**src/rtl/adc_pkg.sv**
```systemverilog
// adc_pkg: shared state encoding and sizing helpers for the ADC scan controller.
package adc_pkg;
  typedef enum logic [1:0] {IDLE, FRAME, GAP, CAPTURE} state_e;
  localparam int AVG_LOG2_MAX = 4;
  function automatic int frame_cycles(input int sys_fre, input int spi_fre);
    return 32 * (sys_fre / spi_fre);
  endfunction
  function automatic int acc_width(input int data_width, input int avg_log2);
    return data_width + avg_log2;
  endfunction
endpackage

```
**src/rtl/adc_chan_pick.sv**
```systemverilog
// adc_chan_pick: combinational next-enabled-channel picker (lowest on restart, else next above cur with 7->0 wrap).
module adc_chan_pick (
  input  logic [2:0] cur_i,
  input  logic [7:0] mask_i,
  input  logic       first_i,
  output logic [2:0] nxt_o,
  output logic       none_o
);
  logic [2:0] idx;
  logic       found;
  always_comb begin
    nxt_o = '0;
    idx = '0;
    found = 1'b0;
    for (int k = 0; k < 8; k++) begin
      idx = first_i ? 3'(k) : 3'(cur_i + 3'(k + 1));
      if (!found && mask_i[idx]) begin
        nxt_o = idx;
        found = 1'b1;
      end
    end
  end
  assign none_o = ~|mask_i;
endmodule

```
**src/rtl/adc_scan_ctrl.sv**
```systemverilog
// adc_scan_ctrl: round-robin SPI ADC frame sequencer with pipeline-aware per-channel averaging.
module adc_scan_ctrl
  import adc_pkg::*;
#(
  parameter int DATA_WIDTH = 12,
  parameter int SYS_FRE    = 50_000_000,
  parameter int SPI_FRE    = 1_000_000,
  parameter int GAP_CYCLES = 8,
  parameter int AVG_LOG2   = 2
) (
  input  logic                  sys_clk,
  input  logic                  sys_rst_n,
  input  logic                  scan_en,
  input  logic [7:0]            chan_mask,
  input  logic [DATA_WIDTH-1:0] spi_data,
  output logic                  spi_start,
  output logic [2:0]            spi_addr,
  output logic                  result_valid,
  output logic [2:0]            result_chan,
  output logic [DATA_WIDTH-1:0] result_data,
  output logic                  busy
);
  localparam int FRAME_CYCLES = frame_cycles(SYS_FRE, SPI_FRE);
  localparam int ACC_W = acc_width(DATA_WIDTH, AVG_LOG2);
  localparam int CNT_MAX = FRAME_CYCLES > GAP_CYCLES ? FRAME_CYCLES : GAP_CYCLES;
  localparam int CNT_W = $clog2(CNT_MAX);
  localparam logic [4:0] NUM = 5'(1 << AVG_LOG2);

  state_e                state_q, state_d;
  logic [CNT_W-1:0]      cnt_q, cnt_d;
  logic [2:0]            addr_q, addr_d, prev_q, prev_d, acc_ch_q, acc_ch_d, res_ch_q, res_ch_d;
  logic [4:0]            vis_q, vis_d, smp_q, smp_d, smp_base;
  logic                  prime_q, prime_d, rv_q, rv_d, same, run;
  logic [ACC_W-1:0]      acc_q, acc_d, acc_base, acc_sum;
  logic [DATA_WIDTH-1:0] res_q, res_d;
  logic [2:0]            pick_ch;
  logic                  pick_none;

  adc_chan_pick u_pick (
    .cur_i  (addr_q),
    .mask_i (chan_mask),
    .first_i(state_q == IDLE),
    .nxt_o  (pick_ch),
    .none_o (pick_none)
  );

  assign run = scan_en && !pick_none;
  // A new channel (or an emptied count) restarts the running sum from zero.
  assign same = (smp_q != 5'd0) && (acc_ch_q == prev_q);
  assign acc_base = same ? acc_q : '0;
  assign smp_base = same ? smp_q : 5'd0;
  assign acc_sum = acc_base + ACC_W'(spi_data);

  always_comb begin
    state_d = state_q;
    cnt_d = cnt_q;
    addr_d = addr_q;
    prev_d = prev_q;
    acc_ch_d = acc_ch_q;
    res_ch_d = res_ch_q;
    vis_d = vis_q;
    smp_d = smp_q;
    prime_d = prime_q;
    rv_d = 1'b0;
    acc_d = acc_q;
    res_d = res_q;
    case (state_q)
      IDLE: if (run) begin
        state_d = FRAME;
        cnt_d = '0;
        addr_d = pick_ch;
        vis_d = 5'd0;
        smp_d = 5'd0;
        acc_d = '0;
        prime_d = 1'b0;
      end
      FRAME: begin
        cnt_d = cnt_q + 1'b1;
        if (cnt_q == CNT_W'(FRAME_CYCLES - 1)) begin
          state_d = GAP;
          cnt_d = '0;
        end
      end
      GAP: begin
        cnt_d = cnt_q + 1'b1;
        if (cnt_q == CNT_W'(GAP_CYCLES - 1)) begin
          state_d = CAPTURE;
          cnt_d = '0;
        end
      end
      CAPTURE: begin
        // The return just shifted in belongs to the frame before the one that ended.
        prev_d = addr_q;
        prime_d = 1'b1;
        if (prime_q) begin
          acc_ch_d = prev_q;
          if (smp_base + 5'd1 == NUM) begin
            rv_d = 1'b1;
            res_d = DATA_WIDTH'(acc_sum >> AVG_LOG2);
            res_ch_d = prev_q;
            acc_d = '0;
            smp_d = 5'd0;
          end else begin
            acc_d = acc_sum;
            smp_d = smp_base + 5'd1;
          end
        end
        state_d = run ? FRAME : IDLE;
        if (run) begin
          vis_d = (vis_q == NUM - 5'd1) ? 5'd0 : vis_q + 5'd1;
          addr_d = (vis_q == NUM - 5'd1) ? pick_ch : addr_q;
        end
      end
      default: state_d = IDLE;
    endcase
  end

  always_ff @(posedge sys_clk or negedge sys_rst_n) begin
    if (!sys_rst_n) begin
      state_q <= IDLE;
      cnt_q <= '0;
      addr_q <= '0;
      prev_q <= '0;
      acc_ch_q <= '0;
      res_ch_q <= '0;
      vis_q <= '0;
      smp_q <= '0;
      prime_q <= 1'b0;
      rv_q <= 1'b0;
      acc_q <= '0;
      res_q <= '0;
    end else begin
      state_q <= state_d;
      cnt_q <= cnt_d;
      addr_q <= addr_d;
      prev_q <= prev_d;
      acc_ch_q <= acc_ch_d;
      res_ch_q <= res_ch_d;
      vis_q <= vis_d;
      smp_q <= smp_d;
      prime_q <= prime_d;
      rv_q <= rv_d;
      acc_q <= acc_d;
      res_q <= res_d;
    end
  end

  assign spi_start = state_q == FRAME;
  assign busy = state_q != IDLE;
  assign spi_addr = addr_q;
  assign result_valid = rv_q;
  assign result_chan = res_ch_q;
  assign result_data = res_q;
endmodule

```
**config.mk**
```make
export PLATFORM = ihp-sg13g2
export DESIGN_NAME = adc_scan_ctrl
export DESIGN_NICKNAME = d
export VERILOG_FILES = /design/src/rtl/adc_pkg.sv /design/src/rtl/adc_chan_pick.sv /design/src/rtl/adc_scan_ctrl.sv
export SDC_FILE = /design/constraint.sdc
export NUM_CORES = 1
export LEC_CHECK = 0
export BUFFER_PORTS_ARGS = -buffer_cell sg13g2_buf_2
export CAP_MARGIN = 20
export CORE_MARGIN = 20
export CORE_UTILIZATION = 60
export CTS_BUF_LIST = sg13g2_buf_8
export DETAILED_ROUTE_END_ITERATION = 10
export GPL_ROUTABILITY_DRIVEN = 0
export GPL_TIMING_DRIVEN = 0
export MAX_ROUTING_LAYER = Metal4
export PLACE_DENSITY = 0.81
export SETUP_SLACK_MARGIN = 0.05
export SLEW_MARGIN = 20
export SYNTH_ARGS = -nofsm -noshare
export SYNTH_HDL_FRONTEND = slang
export SYNTH_SLANG_ARGS = --single-unit
```
**constraint.sdc**
```tcl
create_clock -name sys_clk -period 2 [get_ports sys_clk]
set_input_delay 0.3 -clock sys_clk [delete_from_list [all_inputs] [get_ports sys_clk]]
set_output_delay 0.3 -clock sys_clk [all_outputs]
set_load 0.01 [all_outputs]
```
==> flow_metrics.tcl, run 1 <==
set metrics [dict create \
    status "finished, violations left" \
    failed_checks "max-fanout violations" \
    cts_tree "done" \
    final-seq-area_um2 3100 \
    grt.overflow.total 0 \
    drc 0 \
    worstPathMaxFanout 6 \
    finalWirelength_mm 17.9 \
    total_power_mw 2.96 \
    cp.arrival_ns 2.01 \
    htree_levels 4 \
    num_vias 4800 \
    drtIter0Drc 330 \
    fill_cells 615 \
    ys_ff_latch 63 \
    grt_max_degree 17 \
    synth_top_area_share_pct 36.7 \
    area_growth_pct 17.8 \
    n_tap_cell 0 \
    syn-cell-area_um2 8420 \
    yosys-top-cells-count "63 x dfrbpq_1, 60 x o21ai_1, 59 x nor2_1" \
    drtAntennaViolNets 0 \
    cts_hold_buf 0 \
    synth_area_leader_cell "dfrbpq_1" \
    ir_drop_v 0.00540 \
    fin_util_pct 74.1 \
    insertedDiodeCount 0 \
    routedWlPerCell_um 25.0 \
    fmax_mhz 521 \
    vias_per_cell 6.71 \
    critPathRequiredTime_ns 2.09 \
    synth_ff_type "dfrbpq_1" \
    root_buffer "buf_8" \
    max_slew_margin_pct 85.2 \
    yosysMostFrequentCell "dfrbpq_1" \
    avgSynthCellArea_um2 14.6 \
    grt_pass1_wl_mm 27.7 \
    p_leak_nw 282 \
    grt_pass1_vias 4456 \
    skew_ns 0.00581 \
    grt_usage_pct 12.9 \
    criticalPathCategory "reg -> reg" \
    syn-num-nets 600 \
    io-pin-count 44 \
    place_area_um2 8970 \
    max_cap_viol_count 0 \
    drv_fanout 1 \
    multiInputGateArea_um2 4810 \
    final_layout_size_suffix_gt1_share_pct 15.8 \
    powerDensity_nw_per_um2 299 \
    clock-sinks 63 \
    final_hold_viol_count 0 \
    grt_use_metal2_pct 24.0 \
    antenna_found_initial 0 \
    numCtsBuffers 17 \
    cp-end-kind "flip-flop" \
    dp_hpwl_mm 12.9 \
    drt_first_pass_iters 4 \
    period_share_pct 96.0 \
    fin_crit_ns 1.92 \
    clk_pin_slew_ns 0.03 \
    num_rows 30 \
    synthesis.instances 577 \
    slew_violations 0 \
    min_path_type "reg -> reg" \
    start_util_pct 62.9 \
    fp.dieH_um 158 \
    portBuffers 37 \
    ff2ff_path_depth 14 \
    yosysUniqueCellTypes 38 \
    die_w_um 158 \
    nets 739 \
    grt_util_metal4_pct 0.663 \
    grt_busiest_layer "Metal2" \
    setup_viol 0 \
    hold_depth 2 \
    ys_warn_count 1 \
    synth_area_leaders "dfrbpq_1 37%, o21ai_1 6.5%, mux2_1 6.3%" \
    insertion_delay_ns 0.22 \
    rsz0062_at_grt "true" \
    coreArea_um2 13400 \
    cts_buffer_depth 2 \
    die-area_um2 25100 \
    postLayoutCellArea_um2 9920 \
    ys_seq_area_share_pct 36.7 \
    tightest_slew_ns 0.371 \
    start_kind "flip-flop" \
    gr-usage-metal3_pct 13.6 \
]
sequential cells by signal, indices dropped and copies added (netlist names):
| register | flops |
|---|---|
| state_q | 2 |
| smp_q | 5 |
| prime_q | 1 |
| cnt_q | 11 |
| vis_q | 5 |
| spi_addr | 3 |
| prev_q | 3 |
| acc_ch_q | 3 |
| result_chan | 3 |
| result_valid | 1 |
| acc_q | 14 |
| result_data | 12 |
what timing repair did:
action | CTS | global route
endpoints found under the setup margin | 9 | 14
gates resized for setup | 9 | 28
setup buffers | 10 | 43
pin swaps | 4 | 26
where the power goes:
part           total [mW]  internal (mW)  switching, mW
Clock               0.975          0.618          0.357
Combinational       0.260          0.114          0.146
Sequential           1.73           1.71         0.0232
Total                2.96           2.44          0.527
critical path: stages, from the launching register on:
cell and delay [ns]:
dfrbpq_1 0.19, xnor2_1 0.11, and3_1 0.15, buf_2 0.09, buf_8 0.08, nand2b_1 0.07
buf_8 0.09, or4_1 0.19, a21oi_2 0.06, a22oi_1 0.13, buf_1 0.11, o21ai_1 0.11
xnor2_1 0.18, a21oi_1 0.12, o21ai_1 0.10
metal layers:
layer	wire length, um	vias to the layer above
Metal3	7370	234
Metal5	0	-
Metal1	-	2352
Metal2	9330	2214
Metal4	1170	0
layout make-up:
| class | count | share of cell area (%) |
|---|---|---|
| Buffer | 36 | 4.10 |
| Clock buffer | 17 | 4.04 |
| Clock inverter | 1 | 0.0549 |
| Inverter | 32 | 1.81 |
| Multi-Input combinational cell | 446 | 48.5 |
| Sequential cell | 63 | 31.2 |
| Timing Repair Buffer | 120 | 10.3 |
logic make-up (layout without fill, tap and decap cells):
family / count (synthesis) / in the layout / synth area share, %
flip-flops: 63 / 63 / 36.7
AO/OA/AOI/OAI: 143 / 143 / 17.3
multiplexers: 36 / 36 / 8.99
AND/OR/NAND/NOR: 228 / 228 / 23.6
XOR/XNOR: 39 / 39 / 6.72
buffers and inverters: 68 / 206 / 6.77
path summary, 6_finish.rpt:
path,from,end,slack (ns)
worst max-delay path,acc_ch_q[1]$_DFFE_PN0P_,acc_q[11]$_DFFE_PN0P_,0.08
worst min-delay path,result_data[6]$_DFFE_PN0P_,result_data[6]$_DFFE_PN0P_,0.28
worst max register to register,acc_ch_q[1]$_DFFE_PN0P_,acc_q[11]$_DFFE_PN0P_,0.08
worst min register to register,result_data[6]$_DFFE_PN0P_,result_data[6]$_DFFE_PN0P_,0.28
max in group asynchronous,sys_rst_n,prev_q[1]$_DFFE_PN0P_,0.97
min in group asynchronous,sys_rst_n,result_data[8]$_DFFE_PN0P_,0.54
cells in the final DEF (no fill, tap or decap), types with 4 or more instances in the layout:
master / n
buf_1: 89
o21ai_1: 60
nor2_1: 58
dfrbpq_1: 58
nand2_1: 55
buf_2: 50
a21oi_1: 36
inv_1: 32
buf_8: 26
mux2_1: 26
nand3_1: 24
xnor2_1: 23
nor3_1: 22
a21o_1: 17
xor2_1: 16
a22oi_1: 14
or2_1: 13
a221oi_1: 12
and2_1: 9
buf_4: 8
nor4_1: 7
nand2b_1: 7
nor2_2: 5
nand4_1: 5
mux2_2: 5
mux4_1: 5
dfrbpq_2: 5
and3_1: 4
a21oi_2: 4
per-stage QoR:
step	TNS, ns	hold WS (ns)	std cells	worst slack (ns)
4_1_cts	0	0.285	672	0.0290
3_5_place_dp	-0.615	0.277	644	-0.173
3_3_place_gp	-0.0544	0.272	614	-0.0419
2_1_floorplan	0	0.287	577	0.227
5_1_grt	-0.101	0.293	715	-0.0387
6_report	0	0.279	715	0.0798
Power figures use the tool's default switching activity.
==> run 2, diff against run 1 <==
--- a/config.mk
+++ b/config.mk
@@ -5,6 +5,7 @@
 export SDC_FILE = /design/constraint.sdc
 export NUM_CORES = 1
 export LEC_CHECK = 0
+export ABC_AREA = 1
 export BUFFER_PORTS_ARGS = -buffer_cell sg13g2_buf_2
 export CAP_MARGIN = 20
 export CORE_MARGIN = 20
@@ -14,7 +15,7 @@
 export GPL_ROUTABILITY_DRIVEN = 0
 export GPL_TIMING_DRIVEN = 0
 export MAX_ROUTING_LAYER = Metal4
-export PLACE_DENSITY = 0.81
+export PLACE_DENSITY = 0.83
 export SETUP_SLACK_MARGIN = 0.05
 export SLEW_MARGIN = 20
 export SYNTH_ARGS = -nofsm -noshare
==> constraint.sdc (replaced) <==
create_clock -name sys_clk -period 2 [get_ports sys_clk]
set_input_delay 0.1 -clock sys_clk [delete_from_list [all_inputs] [get_ports sys_clk]]
set_output_delay 0.1 -clock sys_clk [all_outputs]
set_load 0.01 [all_outputs]
==> flow_metrics.tcl, run 2 <==
set metrics [dict create \
    status "finished, violations left" \
    failed_checks "max-fanout violations, negative setup slack" \
    start_kind "flip-flop" \
    tightest_slew_ns 0.336 \
    max_slew_margin_pct 86.6 \
    yosysUniqueCellTypes 32 \
    rsz0062_at_grt "true" \
    r2r_setup_slack_ns -0.14 \
    vias_per_cell 6.00 \
    min_path_type "in -> reg" \
    ir_drop_v 0.00337 \
    cp.arrival_ns 2.23 \
    synth_area_leaders "dfrbpq_1 44%, nand2_1 7.8%, nor2_1 7.7%" \
    powerDensity_nw_per_um2 334 \
    drc 0 \
    portBuffers 43 \
    final_cell_mix "73 x buf_1, 72 x inv_1, 72 x nand2_1" \
    n_tap_cell 0 \
    syn-num-nets 547 \
    criticalPathCategory "reg -> reg" \
    drv_fanout 1 \
    mostFrequentLayoutCell "buf_1" \
    grt_usage_pct 11.9 \
    drt_first_pass_iters 6 \
    ys_seq_area_share_pct 44.3 \
    drtIter0Drc 296 \
    max_cap_viol_count 0 \
    insertion_delay_ns 0.22 \
    critPathRequiredTime_ns 2.10 \
    largest_reg_flops 14 \
    period_share_pct 107 \
    skew_ns 0.00359 \
    num_rows 27 \
    clock-sinks 63 \
    synth_top_area_share_pct 44.3 \
    grt_pass1_vias 3675 \
    rr_endpoint "acc_q[10]$_DFFE_PN0P_" \
    slew_violations 0 \
    fin_crit_ns 2.14 \
    grt.overflow.total 0 \
    syn-cell-area_um2 6970 \
    dp_hpwl_mm 10.1 \
    yosysMostFrequentCell "inv_1" \
    nets 682 \
    die-area_um2 21800 \
    synthesis.instances 524 \
    grt_max_degree 17 \
    synth_ff_type "dfrbpq_1" \
    hold_path_end "acc_q[0]$_DFFE_PN0P_" \
    start_util_pct 63.5 \
    cts_buffer_depth 2 \
    synth_area_leader_cell "dfrbpq_1" \
    hold_depth 4 \
    yosys-top-cells-count "76 x inv_1, 75 x nand2_1, 74 x nor2_1" \
    ys_ff_latch 63 \
    ff2ff_path_depth 21 \
    root_buffer "buf_8" \
    num_vias 3951 \
    grt_pass1_wl_mm 21.5 \
    fp.dieH_um 148 \
    drtAntennaViolNets 0 \
    fmax_mhz 468 \
    cts_tree "done" \
    antenna_found_initial 0 \
    area_growth_pct 23.0 \
    min_from "spi_data[0]" \
    clk_pin_slew_ns 0.03 \
    worstPathMaxFanout 3 \
    timing.rr.start "acc_ch_q[2]$_DFFE_PN0P_" \
    final_hold_viol_count 0 \
    cp-end-kind "flip-flop" \
    final_layout_size_suffix_gt1_share_pct 20.8 \
    whs_ns 0.161 \
    finalWirelength_mm 14.3 \
    die_w_um 148 \
    p_leak_nw 209 \
    setup_slack_ns -0.135 \
    fill_cells 479 \
    routedWlPerCell_um 21.8 \
    coreArea_um2 11000 \
    cts_hold_buf 0 \
    fin_util_pct 78.1 \
    setup_viol 10 \
    avgSynthCellArea_um2 13.3 \
    ys_warn_count 1 \
    htree_levels 4 \
    io-pin-count 44 \
    numCtsBuffers 17 \
    regMostFlops "acc_q" \
    insertedDiodeCount 0 \
]
[run 2: cells by family after synthesis]
logic type,share of synthesized area [%]
AOI/OAI and AO/OA,13.8
and+or+nand+nor,29.6
DFF,44.3
xor gates and xnor gates,3.54
muxes,1.04
buffers and inverters,7.75
[run 2: report_power, final]
part | total [mW] | switching, mW | internal (mW)
sequential | 1.67 | 0.00553 | 1.66
combinational | 0.243 | 0.145 | 0.0981
clock | 0.954 | 0.336 | 0.617
total | 2.86 | 0.487 | 2.38
[run 2: layer usage]
layer / wire [um] / up-vias / part of all wire, % / global-route usage, %
Metal4: 883 / 0 / 6.2 / 0.278
Metal3: 5570 / 177 / 39 / 12.3
Metal1: - / 2013 / - / -
Metal2: 7870 / 1761 / 55 / 22.8
Metal5: 0 / - / 0 / -
[run 2: metrics by stage]
| step | worst slack [ns] | power [mW] | area [um^2] | instances | setup TNS [ns] |
|---|---|---|---|---|---|
| after floorplan | 0.204 | 1.80 | 6970 | 524 | 0 |
| after global placement | -0.0371 | 1.86 | 7360 | 567 | -0.0538 |
| after detailed placement | -0.321 | 1.87 | 7510 | 587 | -5.76 |
| after CTS | -0.0546 | 2.83 | 8230 | 636 | -0.172 |
| after global routing | -0.282 | 2.95 | 8570 | 658 | -2.88 |
| final | -0.135 | 2.86 | 8570 | 658 | -0.671 |
[run 2: repair_timing]
action | 4_1_cts | 5_1_grt
setup buffers | 33 | 25
endpoints found under the setup margin | 34 | 28
gates cloned | 0 | 0
resized for setup | 22 | 41
pin swaps | 13 | 16
[run 2: how the worst max path moves through the flow]
stage,from,end,slack [ns],cells past startpoint
CTS,prev_q[2]$_DFFE_PN0P_,acc_q[12]$_DFFE_PN0P_,-0.05,22
global placement,prev_q[0]$_DFFE_PN0P_,acc_q[12]$_DFFE_PN0P_,-0.04,21
floorplan,prev_q[0]$_DFFE_PN0P_,acc_q[12]$_DFFE_PN0P_,0.20,21
detailed placement,prev_q[0]$_DFFE_PN0P_,acc_q[12]$_DFFE_PN0P_,-0.32,21
finish,acc_ch_q[2]$_DFFE_PN0P_,acc_q[10]$_DFFE_PN0P_,-0.14,21
global route,acc_ch_q[2]$_DFFE_PN0P_,acc_q[12]$_DFFE_PN0P_,-0.28,22
[run 2: critical path, cell delays in order (launching register included)]
cell	delay, ns
dfrbpq_2	0.19
xnor2_1	0.13
buf_1	0.10
nand2_1	0.06
nor2b_2	0.08
nand4_1	0.10
buf_2	0.11
o21ai_1	0.14
nand2_2	0.07
nand2_2	0.05
nand2_2	0.05
nand2_2	0.04
nand2_2	0.05
nand3_1	0.07
nand3_1	0.10
nand2_2	0.07
buf_1	0.08
a21oi_2	0.07
o21ai_1	0.15
a21o_1	0.15
nand3_1	0.09
nand2_1	0.06
[run 2: cell type report]
cell class | instances | area (um^2) | area share (%)
clock inverter | 1 | 5.44 | 0.0635
sequential | 63 | 3100 | 36.2
multi-input combinational | 371 | 3460 | 40.4
inverter | 77 | 434 | 5.06
timing repair buffer | 116 | 1040 | 12.1
clock buffer | 17 | 401 | 4.68
buffer | 13 | 132 | 1.54
